**config.mk**
```make
export PLATFORM = asap7
export DESIGN_NAME = axi4_lite_regfile_slave_flat
export DESIGN_NICKNAME = d
export VERILOG_FILES = /design/src/rtl/axi4_lite_regfile_slave_pkg.sv /design/src/rtl/axi4_lite_regfile_slave_if.sv /design/src/rtl/axi4_lite_regfile_slave_wr_ctrl.sv /design/src/rtl/axi4_lite_regfile_slave.sv /design/src/flat_wrapper.sv
export SDC_FILE = /design/constraint.sdc
export NUM_CORES = 1
export LEC_CHECK = 0
export BUFFER_PORTS_ARGS = -buffer_cell BUFx4_ASAP7_75t_R
export CORE_MARGIN = 1
export CORE_UTILIZATION = 55
export CORNER = BC
export CTS_CLUSTER_DIAMETER = 15
export DETAILED_ROUTE_END_ITERATION = 6
export MAX_ROUTING_LAYER = M5
export PLACE_DENSITY_LB_ADDON = 0.2
export SKIP_CTS_REPAIR_TIMING = 1
export SKIP_LAST_GASP = 1
export SLEW_MARGIN = 20
export SYNTH_ARGS = -nofsm -noshare
export SYNTH_HDL_FRONTEND = slang
export SYNTH_SLANG_ARGS = --single-unit
```
**constraint.sdc**
```tcl
# times in ps, capacitances in fF
create_clock -name ACLK -period 245 [get_ports ACLK]
set_input_delay 12.25 -clock ACLK [delete_from_list [all_inputs] [get_ports ACLK]]
set_output_delay 12.25 -clock ACLK [all_outputs]
set_load 10 [all_outputs]
```
**src/rtl/axi4_lite_regfile_slave_pkg.sv**
```systemverilog
// Shared definitions for the AXI4-lite register-file slave.
//   resp_t     : AXI response encoding used on BRESP/RRESP.
//   ADDR_LSB   : byte-address bits below the 32-bit word index.
//   DEFAULT_ID : default contents of the read-only register 0.
//   to_index() : byte address -> word index. The result keeps every upper
//                address bit, so callers can range-check the full address
//                and slice off the low bits for the array index.
package axi4_lite_pkg;

  typedef enum logic [1:0] {
    OKAY   = 2'b00,
    SLVERR = 2'b10
  } resp_t;

  localparam int          ADDR_LSB   = 2;
  localparam logic [31:0] DEFAULT_ID = 32'hA11C_0001;

  function automatic logic [63:0] to_index(input logic [63:0] addr);
    return addr >> ADDR_LSB;
  endfunction

endpackage

```
**src/rtl/axi4_lite_regfile_slave_if.sv**
```systemverilog
// AXI4-lite signal bundle (AW/W/B/AR/R channels).
//   master modport : drives addresses, data, valids and B/R readies.
//   slave modport  : drives A/W readies, responses and B/R valids.
interface axi4_lite_if #(
  parameter int ADDR_WIDTH = 32,
  parameter int DATA_WIDTH = 32
);
  import axi4_lite_pkg::*;

  logic [ADDR_WIDTH-1:0] AWADDR;
  logic                  AWVALID;
  logic                  AWREADY;
  logic [DATA_WIDTH-1:0] WDATA;
  logic                  WVALID;
  logic                  WREADY;
  logic [1:0]            BRESP;
  logic                  BVALID;
  logic                  BREADY;
  logic [ADDR_WIDTH-1:0] ARADDR;
  logic                  ARVALID;
  logic                  ARREADY;
  logic [DATA_WIDTH-1:0] RDATA;
  logic [1:0]            RRESP;
  logic                  RVALID;
  logic                  RREADY;

  modport master (
    output AWADDR, AWVALID, WDATA, WVALID, BREADY, ARADDR, ARVALID, RREADY,
    input  AWREADY, WREADY, BRESP, BVALID, ARREADY, RDATA, RRESP, RVALID
  );

  modport slave (
    input  AWADDR, AWVALID, WDATA, WVALID, BREADY, ARADDR, ARVALID, RREADY,
    output AWREADY, WREADY, BRESP, BVALID, ARREADY, RDATA, RRESP, RVALID
  );

endinterface

```
**src/rtl/axi4_lite_regfile_slave_wr_ctrl.sv**
```systemverilog
// Write-side controller: one-entry hold buffers for AW and W, commit
// decision, and the B channel.
//   clk, rst          : clock, synchronous active-high reset.
//   awaddr/awvalid/awready, wdata/wvalid/wready : write address/data channels.
//   bresp/bvalid/bready : write response channel.
//   reg_we/reg_idx/reg_wdata : register write strobe into the top-level array.
// A commit fires when both buffers are full and no response is outstanding;
// both buffers drain in that same cycle so the readies rise the next cycle.
module axi4_lite_regfile_wr_ctrl
  import axi4_lite_pkg::*;
#(
  parameter int ADDR_WIDTH = 32,
  parameter int DATA_WIDTH = 32,
  parameter int NUM_REGS   = 16
) (
  input  logic                        clk,
  input  logic                        rst,
  input  logic [ADDR_WIDTH-1:0]       awaddr,
  input  logic                        awvalid,
  output logic                        awready,
  input  logic [DATA_WIDTH-1:0]       wdata,
  input  logic                        wvalid,
  output logic                        wready,
  output logic [1:0]                  bresp,
  output logic                        bvalid,
  input  logic                        bready,
  output logic                        reg_we,
  output logic [$clog2(NUM_REGS)-1:0] reg_idx,
  output logic [DATA_WIDTH-1:0]       reg_wdata
);

  localparam int IDX_W = $clog2(NUM_REGS);

  logic                  aw_full;
  logic                  w_full;
  logic [ADDR_WIDTH-1:0] aw_addr_q;
  logic [DATA_WIDTH-1:0] w_data_q;
  logic                  bvalid_q;
  resp_t                 bresp_q;

  logic [63:0]           word_idx;
  logic                  in_range;
  logic                  wr_ok;
  logic                  commit;

  // Decode of the buffered address; register 0 is read-only, so writes to it
  // are rejected just like out-of-range addresses.
  always_comb begin
    word_idx = to_index(64'(aw_addr_q));
    in_range = (word_idx < 64'(NUM_REGS));
    wr_ok    = in_range && (word_idx != 64'd0);
    commit   = aw_full && w_full && !bvalid_q;
  end

  assign awready   = !aw_full;
  assign wready    = !w_full;
  assign bvalid    = bvalid_q;
  assign bresp     = bresp_q;
  assign reg_we    = commit && wr_ok;
  assign reg_idx   = word_idx[IDX_W-1:0];
  assign reg_wdata = w_data_q;

  // Buffer flags and B channel. Commit only happens with both flags set, so
  // a handshake can never coincide with the drain.
  always_ff @(posedge clk) begin
    if (rst) begin
      aw_full  <= 1'b0;
      w_full   <= 1'b0;
      bvalid_q <= 1'b0;
      bresp_q  <= OKAY;
    end else begin
      if (commit) begin
        aw_full <= 1'b0;
        w_full  <= 1'b0;
      end else begin
        if (awvalid && !aw_full) aw_full <= 1'b1;
        if (wvalid && !w_full)   w_full  <= 1'b1;
      end

      if (commit) begin
        bvalid_q <= 1'b1;
        bresp_q  <= wr_ok ? OKAY : SLVERR;
      end else if (bvalid_q && bready) begin
        bvalid_q <= 1'b0;
      end
    end
  end

  // Buffer payloads: qualified by the full flags, so they need no reset.
  always_ff @(posedge clk) begin
    if (awvalid && !aw_full) aw_addr_q <= awaddr;
    if (wvalid && !w_full)   w_data_q  <= wdata;
  end

endmodule

```
**src/rtl/axi4_lite_regfile_slave.sv**
```systemverilog
// AXI4-lite slave implementing a bank of NUM_REGS 32-bit registers.
//   ACLK, ARESET : clock, synchronous active-high reset.
//   bus          : AXI4-lite slave port (AW/W/B/AR/R).
//   regs_o       : flat view of all registers, register i at [i*32 +: 32].
// Register 0 always reads ID_VALUE and ignores writes. Reads have a
// one-cycle registered latency and run independently of the write path.
module axi4_lite_regfile_slave
  import axi4_lite_pkg::*;
#(
  parameter int                    ADDR_WIDTH = 32,
  parameter int                    DATA_WIDTH = 32,
  parameter int                    NUM_REGS   = 16,
  parameter logic [DATA_WIDTH-1:0] ID_VALUE   = DEFAULT_ID
) (
  input  logic                           ACLK,
  input  logic                           ARESET,
  axi4_lite_if.slave                     bus,
  output logic [NUM_REGS*DATA_WIDTH-1:0] regs_o
);

  localparam int IDX_W = $clog2(NUM_REGS);

  logic [DATA_WIDTH-1:0] regs [NUM_REGS];

  logic                  reg_we;
  logic [IDX_W-1:0]      reg_idx;
  logic [DATA_WIDTH-1:0] reg_wdata;

  logic [63:0]           ar_word;
  logic [IDX_W-1:0]      ar_idx;
  logic                  ar_in_range;
  logic                  ar_hs;

  logic                  rd_vld_p1;
  logic [DATA_WIDTH-1:0] rd_data_p1;
  resp_t                 rd_resp_p1;

  axi4_lite_regfile_wr_ctrl #(
    .ADDR_WIDTH (ADDR_WIDTH),
    .DATA_WIDTH (DATA_WIDTH),
    .NUM_REGS   (NUM_REGS)
  ) u_wr_ctrl (
    .clk       (ACLK),
    .rst       (ARESET),
    .awaddr    (bus.AWADDR),
    .awvalid   (bus.AWVALID),
    .awready   (bus.AWREADY),
    .wdata     (bus.WDATA),
    .wvalid    (bus.WVALID),
    .wready    (bus.WREADY),
    .bresp     (bus.BRESP),
    .bvalid    (bus.BVALID),
    .bready    (bus.BREADY),
    .reg_we    (reg_we),
    .reg_idx   (reg_idx),
    .reg_wdata (reg_wdata)
  );

  // Register array. Entry 0 is loaded with the ID on reset and the write
  // controller never strobes it, so it stays constant.
  always_ff @(posedge ACLK) begin
    if (ARESET) begin
      for (int i = 0; i < NUM_REGS; i++) begin
        regs[i] <= (i == 0) ? ID_VALUE : '0;
      end
    end else if (reg_we) begin
      regs[reg_idx] <= reg_wdata;
    end
  end

  for (genvar g = 0; g < NUM_REGS; g++) begin : g_regs_o
    assign regs_o[g*DATA_WIDTH +: DATA_WIDTH] = regs[g];
  end

  always_comb begin
    ar_word     = to_index(64'(bus.ARADDR));
    ar_idx      = ar_word[IDX_W-1:0];
    ar_in_range = (ar_word < 64'(NUM_REGS));
    ar_hs       = bus.ARVALID && !rd_vld_p1;
  end

  // ---- read stage p1: registered R channel ----
  // The array is sampled before any same-edge commit lands, so a read that
  // coincides with a write to the same register returns the old value.
  always_ff @(posedge ACLK) begin
    if (ARESET) begin
      rd_vld_p1  <= 1'b0;
      rd_data_p1 <= '0;
      rd_resp_p1 <= OKAY;
    end else if (ar_hs) begin
      rd_vld_p1  <= 1'b1;
      rd_data_p1 <= ar_in_range ? regs[ar_idx] : '0;
      rd_resp_p1 <= ar_in_range ? OKAY : SLVERR;
    end else if (rd_vld_p1 && bus.RREADY) begin
      rd_vld_p1 <= 1'b0;
    end
  end

  assign bus.ARREADY = !rd_vld_p1;
  assign bus.RVALID  = rd_vld_p1;
  assign bus.RDATA   = rd_data_p1;
  assign bus.RRESP   = rd_resp_p1;

endmodule

```
**src/flat_wrapper.sv**
```systemverilog
// flat-port wrapper written by rule: the top's interface ports become plain ports
module axi4_lite_regfile_slave_flat import axi4_lite_pkg::*;
#(
  parameter int                    ADDR_WIDTH = 32,
  parameter int                    DATA_WIDTH = 32,
  parameter int                    NUM_REGS   = 16,
  parameter logic [DATA_WIDTH-1:0] ID_VALUE   = DEFAULT_ID
)
  (ACLK, ARESET, regs_o, bus_AWADDR, bus_AWVALID, bus_WDATA, bus_WVALID, bus_BREADY, bus_ARADDR, bus_ARVALID, bus_RREADY, bus_AWREADY, bus_WREADY, bus_BRESP, bus_BVALID, bus_ARREADY, bus_RDATA, bus_RRESP, bus_RVALID);
  axi4_lite_if #(.ADDR_WIDTH(ADDR_WIDTH), .DATA_WIDTH(DATA_WIDTH)) bus_i ();
  input  logic ACLK;
  input  logic ARESET;
  output logic [NUM_REGS*DATA_WIDTH-1:0] regs_o;
  input wire logic [$bits(bus_i.AWADDR)-1:0] bus_AWADDR;
  input wire logic [$bits(bus_i.AWVALID)-1:0] bus_AWVALID;
  input wire logic [$bits(bus_i.WDATA)-1:0] bus_WDATA;
  input wire logic [$bits(bus_i.WVALID)-1:0] bus_WVALID;
  input wire logic [$bits(bus_i.BREADY)-1:0] bus_BREADY;
  input wire logic [$bits(bus_i.ARADDR)-1:0] bus_ARADDR;
  input wire logic [$bits(bus_i.ARVALID)-1:0] bus_ARVALID;
  input wire logic [$bits(bus_i.RREADY)-1:0] bus_RREADY;
  output wire logic [$bits(bus_i.AWREADY)-1:0] bus_AWREADY;
  output wire logic [$bits(bus_i.WREADY)-1:0] bus_WREADY;
  output wire logic [$bits(bus_i.BRESP)-1:0] bus_BRESP;
  output wire logic [$bits(bus_i.BVALID)-1:0] bus_BVALID;
  output wire logic [$bits(bus_i.ARREADY)-1:0] bus_ARREADY;
  output wire logic [$bits(bus_i.RDATA)-1:0] bus_RDATA;
  output wire logic [$bits(bus_i.RRESP)-1:0] bus_RRESP;
  output wire logic [$bits(bus_i.RVALID)-1:0] bus_RVALID;
  assign bus_i.AWADDR = bus_AWADDR;
  assign bus_i.AWVALID = bus_AWVALID;
  assign bus_i.WDATA = bus_WDATA;
  assign bus_i.WVALID = bus_WVALID;
  assign bus_i.BREADY = bus_BREADY;
  assign bus_i.ARADDR = bus_ARADDR;
  assign bus_i.ARVALID = bus_ARVALID;
  assign bus_i.RREADY = bus_RREADY;
  assign bus_AWREADY = bus_i.AWREADY;
  assign bus_WREADY = bus_i.WREADY;
  assign bus_BRESP = bus_i.BRESP;
  assign bus_BVALID = bus_i.BVALID;
  assign bus_ARREADY = bus_i.ARREADY;
  assign bus_RDATA = bus_i.RDATA;
  assign bus_RRESP = bus_i.RRESP;
  assign bus_RVALID = bus_i.RVALID;
  axi4_lite_regfile_slave #(.ADDR_WIDTH(ADDR_WIDTH), .DATA_WIDTH(DATA_WIDTH), .NUM_REGS(NUM_REGS), .ID_VALUE(ID_VALUE)) u_core (.ACLK(ACLK), .ARESET(ARESET), .bus(bus_i), .regs_o(regs_o));
endmodule
```
After elaboration in Yosys (flattened, before gate mapping)

Memories as Yosys holds them, arrays and structs flattened.
Cells that the tools add are included.

Reductions and logical operators: 18
$lt $le $gt $ge: 2
Mux-type cells: 15

Operator list:

| kind                | number |
|---|---|
| $mux 32             | 2 |
| $reduce_bool 64->1  | 1 |
| $lt 30x5->1 const B | 2 |
| $reduce_or 32->1    | 1 |
| $mux 1              | 10 |
| $logic_and 1x1->1   | 9 |
| $logic_not 1->1     | 4 |
| $mux 2              | 2 |
| $mux 4              | 1 |
| $reduce_bool 2->1   | 2 |
| $reduce_or 2->1     | 1 |

Bits in registers: 104
Logic and storage cells: 45
Output and inout port bits: 553
Memories kept: 1
Input port bits: 103
Memory bits (writable): 512

Memories:

| memory      | words | width | read ports | clocked after Yosys merged registers in | write ports | RTL line                      | RTL |
|---|---|---|---|---|---|---|---|
| u_core.regs | 16    | 32    | 17         | 0                                       | 16          | axi4_lite_regfile_slave.sv:23 | `logic [DATA_WIDTH-1:0] regs [NUM_REGS];` |

Logic depth before layout (Yosys ltp)

Gate-level depths: netlist (run 1).

Word-level depth: 8
Gate-level depth with buffers: 10
Mapped depth without buffers: 5

Modules after synthesis

From an unflattened synthesis (run 1), not the netlist that was laid out.

Cells, all modules: 3,530
Area, all modules: 442.926 um^2

Modules (own cells, without submodules):

| module                    | area an instance (um^2) | cells an instance | times used |
|---|---|---|---|
| axi4_lite_regfile_slave   | 406.257                 | 3,258             | 1 |
| axi4_lite_regfile_wr_ctrl | 36.669                  | 272               | 1 |

Worst setup path before layout (run 1)

OpenSTA, ideal clock, no wires.

Path type: register to register
Start point: register u_core.u_wr_ctrl.aw_full
End point: memory u_core.regs[6][0]
Stages on the path, launching flop included: 8
Arrival: 241.6 ps
Slack: -11.7 ps
Cells stage by stage: DFFHQNx1 BUFx2 NOR2x1 AND5x1 AND5x1 BUFx2 BUFx3 OA21x2

RTL lines:

| element                | RTL line                              | RTL |
|---|---|---|
| start, declared        | axi4_lite_regfile_slave_wr_ctrl.sv:34 | `logic aw_full;` |
| start signal, assigned | axi4_lite_regfile_slave_wr_ctrl.sv:67 | `aw_full <= 1'b0;` |
| start signal, assigned | axi4_lite_regfile_slave_wr_ctrl.sv:73 | `aw_full <= 1'b0;` |
| start signal, assigned | axi4_lite_regfile_slave_wr_ctrl.sv:76 | `if (awvalid && !aw_full) aw_full <= 1'b1;` |
| end, declared          | axi4_lite_regfile_slave.sv:23         |  |

==> results of run 1 <==
-- worst max path at each step --
stage | from | end | slack, ps
final | u_core.u_wr_ctrl.aw_addr_q[24] | u_core.regs[8][6] | -5
after global routing | u_core.u_wr_ctrl.aw_addr_q[24] | u_core.regs[13][6] | -7
after CTS | u_core.u_wr_ctrl.aw_addr_q[5] | u_core.regs[13][22] | -5
after detailed placement | u_core.u_wr_ctrl.aw_addr_q[8] | u_core.regs[9][12] | 6
after global placement | u_core.u_wr_ctrl.aw_addr_q[8] | u_core.regs[9][3] | 6
after floorplan | u_core.u_wr_ctrl.aw_full | u_core.regs[6][0] | 0.1
-- where the power goes --
group	switching [W]	internal, W	leakage (nW)
clock	0.00137	0.00154	13.7
combinational	0.000683	0.000440	295
sequential	0.000177	0.00364	94.9
total	0.00223	0.00562	404
-- through the flow --
step,cell area [um^2],hold WS (ps),utilization
4_1_cts,525.4,-56.87,0.6402
3_3_place_gp,511.2,33.19,0.6229
2_1_floorplan,456.1,15.83,-
6_report,552.5,8.468,0.6733
3_5_place_dp,511.2,33.33,0.6229
5_1_grt,552.5,3.994,0.6733
-- tightest hold or removal path: stages --
cell and delay (ps):
BUFx2 10, BUFx2 12, BUFx2 12, BUFx4 17, BUFx2 13, OA21x2 15
BUFx2 12
-- final cells by class --
type	count	area share
clock buffer	45	0.02346
clock inverter	11	0.002164
inverter	528	0.04185
multi-input combinational	2322	0.4136
sequential	580	0.3062
tap	266	0.01404
tie	34	0.002692
timing repair buffer	1141	0.1960
-- cells by family (layout without fill, tap and decap cells) --
| logic type | Yosys count | after routing |
|---|---|---|
| AOI/OAI and AO/OA | 1328 | 1328 |
| and+or+nand+nor | 994 | 994 |
| buffers and inverters | 948 | 1725 |
| DFF | 580 | 580 |
| other | 2 | 34 |
-- Yosys cell counts (2+ instances only) --
| cell | instances |
|---|---|
| DFFHQNx1 | 580 |
| INVx1 | 527 |
| AO21x1 | 526 |
| OR2x2 | 393 |
| OAI21x1 | 384 |
| BUFx2 | 347 |
| NAND2x1 | 298 |
| OA21x2 | 188 |
| NOR2x1 | 184 |
| OA211x2 | 170 |
| BUFx3 | 38 |
| AND3x1 | 31 |
| AND2x2 | 26 |
| AO22x1 | 25 |
| OA33x2 | 24 |
| OR4x1 | 19 |
| AND4x1 | 13 |
| BUFx12f | 12 |
| BUFx6f | 12 |
| OR5x1 | 12 |
| BUFx4f | 11 |
| AND5x1 | 8 |
| AOI221x1 | 7 |
| OR3x1 | 4 |
| AND5x2 | 3 |
| NOR3x1 | 2 |
-- registers in the layout, summed over array words and instances, names as in the netlist --
| name | count |
|---|---|
| u_core.regs | 480 |
| u_core.bus.RVALID | 1 |
| u_core.u_wr_ctrl.w_full | 1 |
| u_core.u_wr_ctrl.aw_addr_q | 30 |
| u_core.u_wr_ctrl.bvalid | 1 |
| u_core.u_wr_ctrl.aw_full | 1 |
| u_core.bus.RRESP | 1 |
| u_core.u_wr_ctrl.reg_wdata | 32 |
| u_core.u_wr_ctrl.bresp | 1 |
| u_core.bus.RDATA | 32 |
-- metal layers --
| layer | share of wire | routed length, um | vias to the layer above | global-route usage |
|---|---|---|---|---|
| M4 | 0.16 | 2492 | 495 | 0.07060 |
| M5 | 0.041 | 622 | 0 | 0.03950 |
| M1 | - | - | 13950 | - |
| M3 | 0.46 | 7074 | 3615 | 0.3398 |
| M6 | 0 | 0 | 0 | - |
| M2 | 0.33 | 5028 | 20950 | 0.4101 |
| M7 | 0 | 0 | - | - |
==> results.json, run 1 <==
{
  "outcome": "complete, but fails checks",
  "violations": "negative setup slack",
  "vias_per_cell": 7.918,
  "drt-initial-drc-count": 1035,
  "r2r-start": "u_core.u_wr_ctrl.aw_addr_q[24]",
  "yosys.area.top_type": "DFFHQNx1",
  "end_kind": "flop",
  "drive_gt1_frac": 0.4325,
  "multi_input_area_um2": 228.5,
  "nNetsFinal": 4741,
  "htree_levels": 1,
  "die-area_um2": 945.7,
  "async_reset_ff_frac": 0,
  "slew_viol_final": 0,
  "vdd_drop_max_v": 0.01045,
  "max_freq_mhz": 4006,
  "final_cell_mix": "BUFx4, DFFHQNx1, INVx1, AO21x1, OR2x2",
  "wire_per_inst_um": 3.088,
  "yosys.area_share.simple": 0.1957,
  "p_leak_nw": 403.7,
  "post-place-ws_ps": 5.834,
  "setup_viol": 58,
  "layout_commonest_cell": "BUFx4",
  "max-cap-violations": 0,
  "cts_root_buffer": "BUFx8",
  "die_h_um": 30.75,
  "tns_ps": -109.4,
  "die_w_um": 30.75,
  "ioPinCount": 656,
  "core_um2": 820.7,
  "seq_area_um2": 169.2,
  "clock_path_buffers": 3,
  "grt_pass1_vias": 31500,
  "worstHoldPathCells": 7,
  "fp-row-count": 106,
  "r2r_cells": 8,
  "cts_tree": "done",
  "cts.clk_slew.worst_paths_ps": 18,
  "place_congestion": 0.7305,
  "dr.pass1.iters": 5,
  "synth_compound_area_frac": 0.3048,
  "required_ps": 319,
  "wl_mm": 15.22,
  "area.growth.synth_to_final_pct": 21.52,
  "relSlewSlack": 0.2129,
  "hold_viol": 0,
  "synthFlopType": "DFFHQNx1",
  "hold_class": "in -> reg",
  "grt_pass1_wl_mm": 20.04,
  "syn_area_um2": 454.7,
  "rr_endpoint": "u_core.regs[8][6]",
  "min_period_over_period": 1.019,
  "crit_family": "simple AND/OR/NAND/NOR gates",
  "grt_start_max_net_pins": 126,
  "cp.depth": 8,
  "place_inst": 4516,
  "clock-sinks": 580,
  "holdCritStartpoint": "bus_AWADDR[18]",
  "ys_types": 34,
  "hold_path_end": "u_core.u_wr_ctrl.aw_addr_q[18]",
  "power_w": 0.007854,
  "yosys-top-cells-area": "DFFHQNx1, AO21x1, OAI21x1, OR2x2, NAND2x1",
  "synth_comb_area_leader": "compound AO/OA/AOI/OAI gates",
  "synth_top_cell_area_share": 0.3720,
  "finalNonFillerCells": 4927,
  "crit_fanout": 36,
  "yosysWarnings": 1,
  "path_common_cell": "BUFx6f",
  "reg2reg_slack_ps": -5,
  "syn_inst": 3852,
  "final_antenna_net_count": 0,
  "crit_arrival_ps": 324,
  "slowest_delay_ps": 44,
  "grt_overflow": 0,
  "worst_pin_slew_ps": 251.9,
  "cp-start-kind": "flop",
  "cp.buffers_inverters": 3,
  "critPathKind": "reg -> reg",
  "vias": 39010,
  "synth_xor_area_frac": 0,
  "diodes": 0,
  "drc_errors": 0,
  "fillers": 4288,
  "place_hpwl_mm": 10.89,
  "rsz0062_at_grt": "yes",
  "path_cells": "AND4x1, AND4x1, BUFx6f, BUFx6f, AND5x2, BUFx6f, AO21x1, OAI21x1",
  "track_usage": 0.2284,
  "synth-seq-area-share": 0.3720,
  "syn_avg_cell_area_um2": 0.1180,
  "finClkSkew_ps": 12.96,
  "power_density_nw_per_um2": 14210,
  "synth_adder_area_share": 0,
  "post-route-min-period_ps": 249.6,
  "port_buffers": 617,
  "start_util": 0.5540,
  "cts_buffers": 31,
  "insertion_delay_ps": 83,
  "cpMaxStageDelayCell": "DFFHQNx1",
  "ys_ff_latch": 580,
  "finalWorstSetupSlack_ps": -4.649
}
Power figures use the tool's default switching activity.
==> run 2, diff against run 1 <==
ABC_AREA = 1   (was unset)
clock period = 314 ps   (was 245 ps; I/O delays follow)
==> run 2 against run 1 <==
  * The flow finishes with violations (negative hold slack)
  * Sequential power is 24% lower
  * Clock-buffer cell count is 1 higher
  * Clock power is 25% lower
  * First-iteration DRC count is 51% lower
  * Design area is 4.6% lower
  * Core utilization is 0.20 points higher
  * Via count is 13% lower
  * Clock skew is 0.82 ps lower
  * Total power is 23% lower
  * Critical path type unchanged
  * Critical endpoint is now u_core.regs[3][8]
  * Largest power group unchanged
==> results.json, run 2 <==
{
  "outcome": "complete, but fails checks",
  "violations": "negative hold slack",
  "synthFlopType": "DFFHQNx1",
  "track_usage": 0.1962,
  "ys_types": 30,
  "slowest_delay_ps": 46,
  "max_freq_mhz": 3495,
  "min_period_over_period": 0.9111,
  "critPathKind": "reg -> reg",
  "largest_register_ffs": 480,
  "setup_viol": 0,
  "path_cells": "NAND2x1, NOR2x1, NAND2x2, NOR2x2, NAND3x2, BUFx3, NOR2x2, BUFx6f, NAND2x1, OAI21x1",
  "place_congestion": 0.6501,
  "yosysWarnings": 1,
  "die_w_um": 30.15,
  "post-route-min-period_ps": 286.1,
  "layout_commonest_cell": "OAI21x1",
  "hold_viol": 1,
  "final_cell_mix": "OAI21x1, NAND2x1, BUFx4",
  "m2_usage": 0.3720,
  "die-area_um2": 908.8,
  "fillers": 4183,
  "die_h_um": 30.15,
  "synth_adder_area_share": 0,
  "cp-start-kind": "flop",
  "yosys.cell_count.top_type": "OAI21x1",
  "yosys.area.top_type": "DFFHQNx1",
  "cts_buffers": 30,
  "power_w": 0.006021,
  "place_hpwl_mm": 9.023,
  "cts.clk_slew.worst_paths_ps": 18,
  "vdd_drop_max_v": 0.006408,
  "dr.pass1.iters": 4,
  "cpMaxStageDelayCell": "DFFHQNx1",
  "clock_path_buffers": 3,
  "hold_class": "in -> reg",
  "clock-sinks": 580,
  "crit_arrival_ps": 357,
  "yosys.area_share.simple": 0.2087,
  "m3_usage": 0.2856,
  "syn_inst": 3556,
  "slew_viol_final": 0,
  "drt-initial-drc-count": 512,
  "grt_overflow": 0,
  "vias": 33860,
  "drc_errors": 0,
  "syn_avg_cell_area_um2": 0.1225,
  "synth-seq-area-share": 0.3881,
  "vias_per_cell": 7.299,
  "rsz0062_at_grt": "no",
  "drive_gt1_frac": 0.2760,
  "gr-usage-m4": 0.05449,
  "required_ps": 385,
  "synth_compound_area_frac": 0.2829,
  "ioPinCount": 656,
  "max-cap-violations": 0,
  "nNetsFinal": 4460,
  "synth_xor_area_frac": 0,
  "worst_pin_slew_ps": 182.7,
  "insertion_delay_ps": 84,
  "top_register": "u_core.regs",
  "yosys-top-cells-area": "DFFHQNx1, OAI21x1, NAND2x1, NOR2x1, INVx1",
  "wl_mm": 12.56,
  "cts_root_buffer": "BUFx8",
  "synth_top_cell_area_share": 0.3881,
  "power_density_nw_per_um2": 11420,
  "ys_ff_latch": 580,
  "top_usage_layer": "M2",
  "finClkSkew_ps": 12.14,
  "fin_area_um2": 527.3,
  "diodes": 0,
  "htree_levels": 1,
  "area.growth.synth_to_final_pct": 21.00,
  "wire_per_inst_um": 2.708,
  "grt_pass1_vias": 27630,
  "final_antenna_net_count": 0,
  "syn_area_um2": 435.8,
  "grt_start_max_net_pins": 63,
  "relSlewSlack": 0.4292,
  "placed_cell_area_um2": 490.2,
  "start_util": 0.5580,
  "core_um2": 780.9,
  "synth_comb_area_leader": "compound AO/OA/AOI/OAI gates",
  "fp-row-count": 103,
  "tns_ps": 0,
  "grt_pass1_wl_mm": 16.90,
  "port_buffers": 617,
  "async_reset_ff_frac": 0,
  "p_leak_nw": 334.2,
  "cts_tree": "done",
  "netlist_top_cells_count": "OAI21x1, NAND2x1, INVx1, DFFHQNx1, NOR2x1",
  "end_kind": "flop",
  "crit_fanout": 17,
  "whs_ps": -0.8087
}
[run 2: cell count changes after synthesis, sizes merged, moves of 24 or more]
cell | previous run | this run
OR2 | 393 | 1
AO21 | 526 | 164
NAND2 | 298 | 620
OAI21 | 384 | 684
OA211 | 170 | 1
NOR2 | 184 | 334
BUF | 420 | 285
OA21 | 188 | 63
AOI21 | 1 | 95
INV | 528 | 593
AOI211 | 1 | 65
AND3 | 31 | 6
AO22 | 25 | 1
OA33 | 24 | 0
[run 2: cells by family (layout without fill, tap and decap cells)]
logic type,after synthesis,after routing
AOI/OAI and AO/OA,1073,1073
buffers and inverters,878,1670
DFF,580,580
other,2,34
and+or+nand+nor,1023,1023
[run 2: through the flow]
stage | instances | setup WS [ps] | utilization
final | 4638 | 27.91 | 0.6752
after global routing | 4638 | 19.05 | 0.6752
after detailed placement | 4259 | 43.97 | 0.6277
after global placement | 4259 | 46.48 | 0.6277
after floorplan | 3588 | 75.26 | -
after CTS | 4314 | 38.51 | 0.6450
[run 2: layer usage]
layer	wire (um)	vias up
M1	-	12550
M2	4596	18330
M3	5822	2506
M4	1686	465
M5	454	0
M6	0	0
M7	0	-
[run 2: power breakdown]
| group | internal [W] | switching [W] |
|---|---|---|
| Clock | 0.00114 | 0.00104 |
| Combinational | 0.000315 | 0.000638 |
| Sequential | 0.00285 | 0.0000419 |
| Total | 0.00430 | 0.00172 |
[run 2: worst paths after layout]
path	startpoint	endpoint	slack, ps	depth (start not counted)
worst max-delay path	u_core.u_wr_ctrl.aw_addr_q[23]	u_core.regs[3][8]	28	10
worst min-delay path	bus_ARVALID	u_core.bus.RDATA[1]	-0.8	6
worst max register to register	u_core.u_wr_ctrl.aw_addr_q[23]	u_core.regs[3][8]	28	10
worst min register to register	u_core.regs[2][1]	u_core.regs[2][1]	35	1
[run 2: final cells by class]
class,count,area (um^2),area share
Clock buffer,46,12.44,0.02359
Clock inverter,9,1.021,0.001936
Inverter,593,26.07,0.04944
Multi-Input combinational cell,2096,214.2,0.4063
Sequential cell,580,169.1,0.3208
Tap cell,258,7.523,0.01427
Tie cell,34,1.487,0.002820
Timing Repair Buffer,1022,95.40,0.1809
[run 2: worst max-delay path: cells and delay by family, from the launching register on]
family	cells	cell delay, ps
AO/OA/AOI/OAI	1	12
buffers and inverters	2	65
flip-flops	1	46
AND/OR/NAND/NOR	7	134
==> run 3, diff against run 2 <==
clock period = 270 ps   (was 314 ps; I/O delays follow)
==> run 3 against run 2 <==
  * The run now ends clean
  * Design area up 0.68%
  * Clock power up 18%
  * Non-clock buffer count up 25
  * Clock skew is 0.59 ps lower
  * Critical path depth down 1
  * Hold slack improved by 1.6 ps
  * Sequential power is 16% higher
  * Register-to-register slack worse by 20 ps
  * Die area unchanged
  * Combinational power is 18% higher
  * Sequential share of layout area shrank 0.22 points
  * Critical path type unchanged
  * Largest power group unchanged
==> results.json, run 3 (same netlist as run 2, synthesis figures left out) <==
{
  "outcome": "finished, final reports clean",
  "tns_ps": 0,
  "seq_area_um2": 169.1,
  "rsz0062_at_grt": "no",
  "fillers": 4190,
  "largest_register_ffs": 480,
  "internal_power_w": 0.005060,
  "clock_power_share": 0.366,
  "swShare": 0.2828,
  "area.growth.synth_to_final_pct": 21.83,
  "final_cell_mix": "OAI21x1, NAND2x1, BUFx4",
  "htree_levels": 1,
  "max-cap-violations": 0,
  "wire_per_inst_um": 2.693,
  "drc_errors": 0,
  "place_congestion": 0.6593,
  "cts_tree": "done",
  "start_util": 0.5580,
  "vdd_drop_max_v": 0.008642,
  "crit_arrival_ps": 326,
  "fp-row-count": 103,
  "clock-sinks": 580,
  "end_kind": "flop",
  "drive_gt1_frac": 0.2800,
  "path_cells": "NAND2x1, NOR2x1, NAND2x2, NOR2x2, NAND3x2, BUFx3, OAI21x1, BUFx3, OAI21x1",
  "cpMaxStageDelayCell": "DFFHQNx1",
  "power_density_nw_per_um2": 13290,
  "cts_buffers": 30,
  "die_h_um": 30.15,
  "grt_start_max_net_pins": 46,
  "multi_input_area_um2": 214.2,
  "hold_viol": 0,
  "ioPinCount": 656,
  "layout_commonest_cell": "OAI21x1",
  "track_usage": 0.1967,
  "wl_mm": 12.55,
  "whs_ps": 0.8122,
  "vias_per_cell": 7.277,
  "core_um2": 780.9,
  "slew_viol_final": 0,
  "slowest_delay_ps": 45,
  "relSlewSlack": 0.4106,
  "worst_pin_slew_ps": 188.6,
  "power_switching_w": 0.001995,
  "diodes": 0,
  "clock_path_buffers": 3,
  "cts.clk_slew.worst_paths_ps": 17,
  "min_period_over_period": 0.9711,
  "finClkSkew_ps": 11.55,
  "cts_root_buffer": "BUFx8",
  "die-area_um2": 908.8,
  "vias": 33930,
  "top_register": "u_core.regs",
  "final_antenna_net_count": 0,
  "setup_viol": 0,
  "combPwrFrac": 0.158,
  "die_w_um": 30.15,
  "crit_fanout": 21,
  "required_ps": 334,
  "grt_pass1_wl_mm": 16.93,
  "insertion_delay_ps": 83,
  "max_freq_mhz": 3814,
  "critPathKind": "reg -> reg",
  "hold_class": "in -> reg",
  "dr.pass1.iters": 4,
  "drt-initial-drc-count": 489,
  "post-route-min-period_ps": 262.2,
  "p_leak_nw": 337.8,
  "power_w": 0.007055,
  "power_frac_seq": 0.476,
  "nNetsFinal": 4485,
  "grt_pass1_vias": 27860,
  "cp-start-kind": "flop",
  "grt_overflow": 0,
  "port_buffers": 617,
  "place_hpwl_mm": 9.104
}
## run 3: power by group through the flow
| stage | clock, W | combinational [W] | sequential [W] |
|---|---|---|---|
| after floorplan | 0 | 0.000814 | 0.00347 |
| after global placement | 0 | 0.000945 | 0.00347 |
| after detailed placement | 0 | 0.000948 | 0.00347 |
| after CTS | 0.00258 | 0.000950 | 0.00336 |
| after global routing | 0.00266 | 0.00115 | 0.00336 |
| final | 0.00258 | 0.00112 | 0.00336 |
## run 3: per-stage QoR
step,instance area (um^2),util,setup slack (ps),cells
3_5_place_dp,493.1,0.6315,25.57,4281
6_report,530.9,0.6798,7.794,4662
5_1_grt,530.9,0.6798,6.045,4662
2_1_floorplan,437.2,-,31.26,3588
4_1_cts,507.0,0.6493,21.92,4335
3_3_place_gp,493.1,0.6315,26.38,4281
## run 3: cell type report
cell class | count | share of cell area
flip-flops and latches | 580 | 0.3186
repair buffers | 1047 | 0.1856
inverters | 593 | 0.04910
tie cells | 34 | 0.002801
clock inverters | 8 | 0.001977
multi-input cells | 2096 | 0.4035
well taps | 258 | 0.01417
clock buffers | 46 | 0.02425
## run 3: critical path: cells and delay by family (launching register included)
family / cells / cell delay (ps)
buffers and inverters: 2 / 68
DFF: 1 / 45
AOI/OAI and AO/OA: 2 / 31
and+or+nand+nor: 5 / 76
## run 3: worst paths after layout
| path | depth (start not counted) | start | end | slack, ps |
|---|---|---|---|---|
| min reg2reg | 1 | u_core.regs[13][19] | u_core.regs[13][19] | 35 |
| max reg2reg | 9 | u_core.u_wr_ctrl.aw_addr_q[28] | u_core.regs[12][2] | 8 |
| min | 7 | bus_ARADDR[2] | u_core.bus.RDATA[29] | 0.8 |
| max | 9 | u_core.u_wr_ctrl.aw_addr_q[28] | u_core.regs[12][2] | 8 |
## run 3: routing by layer
layer  GRT usage  vias to the layer above  wire [um]
M7             -                        -          0
M6             -                        0          0
M5       0.02789                        0        462
M4       0.05194                      469       1707
M3        0.2828                     2576       5767
M2        0.3782                    18280       4617
M1             -                    12600          -
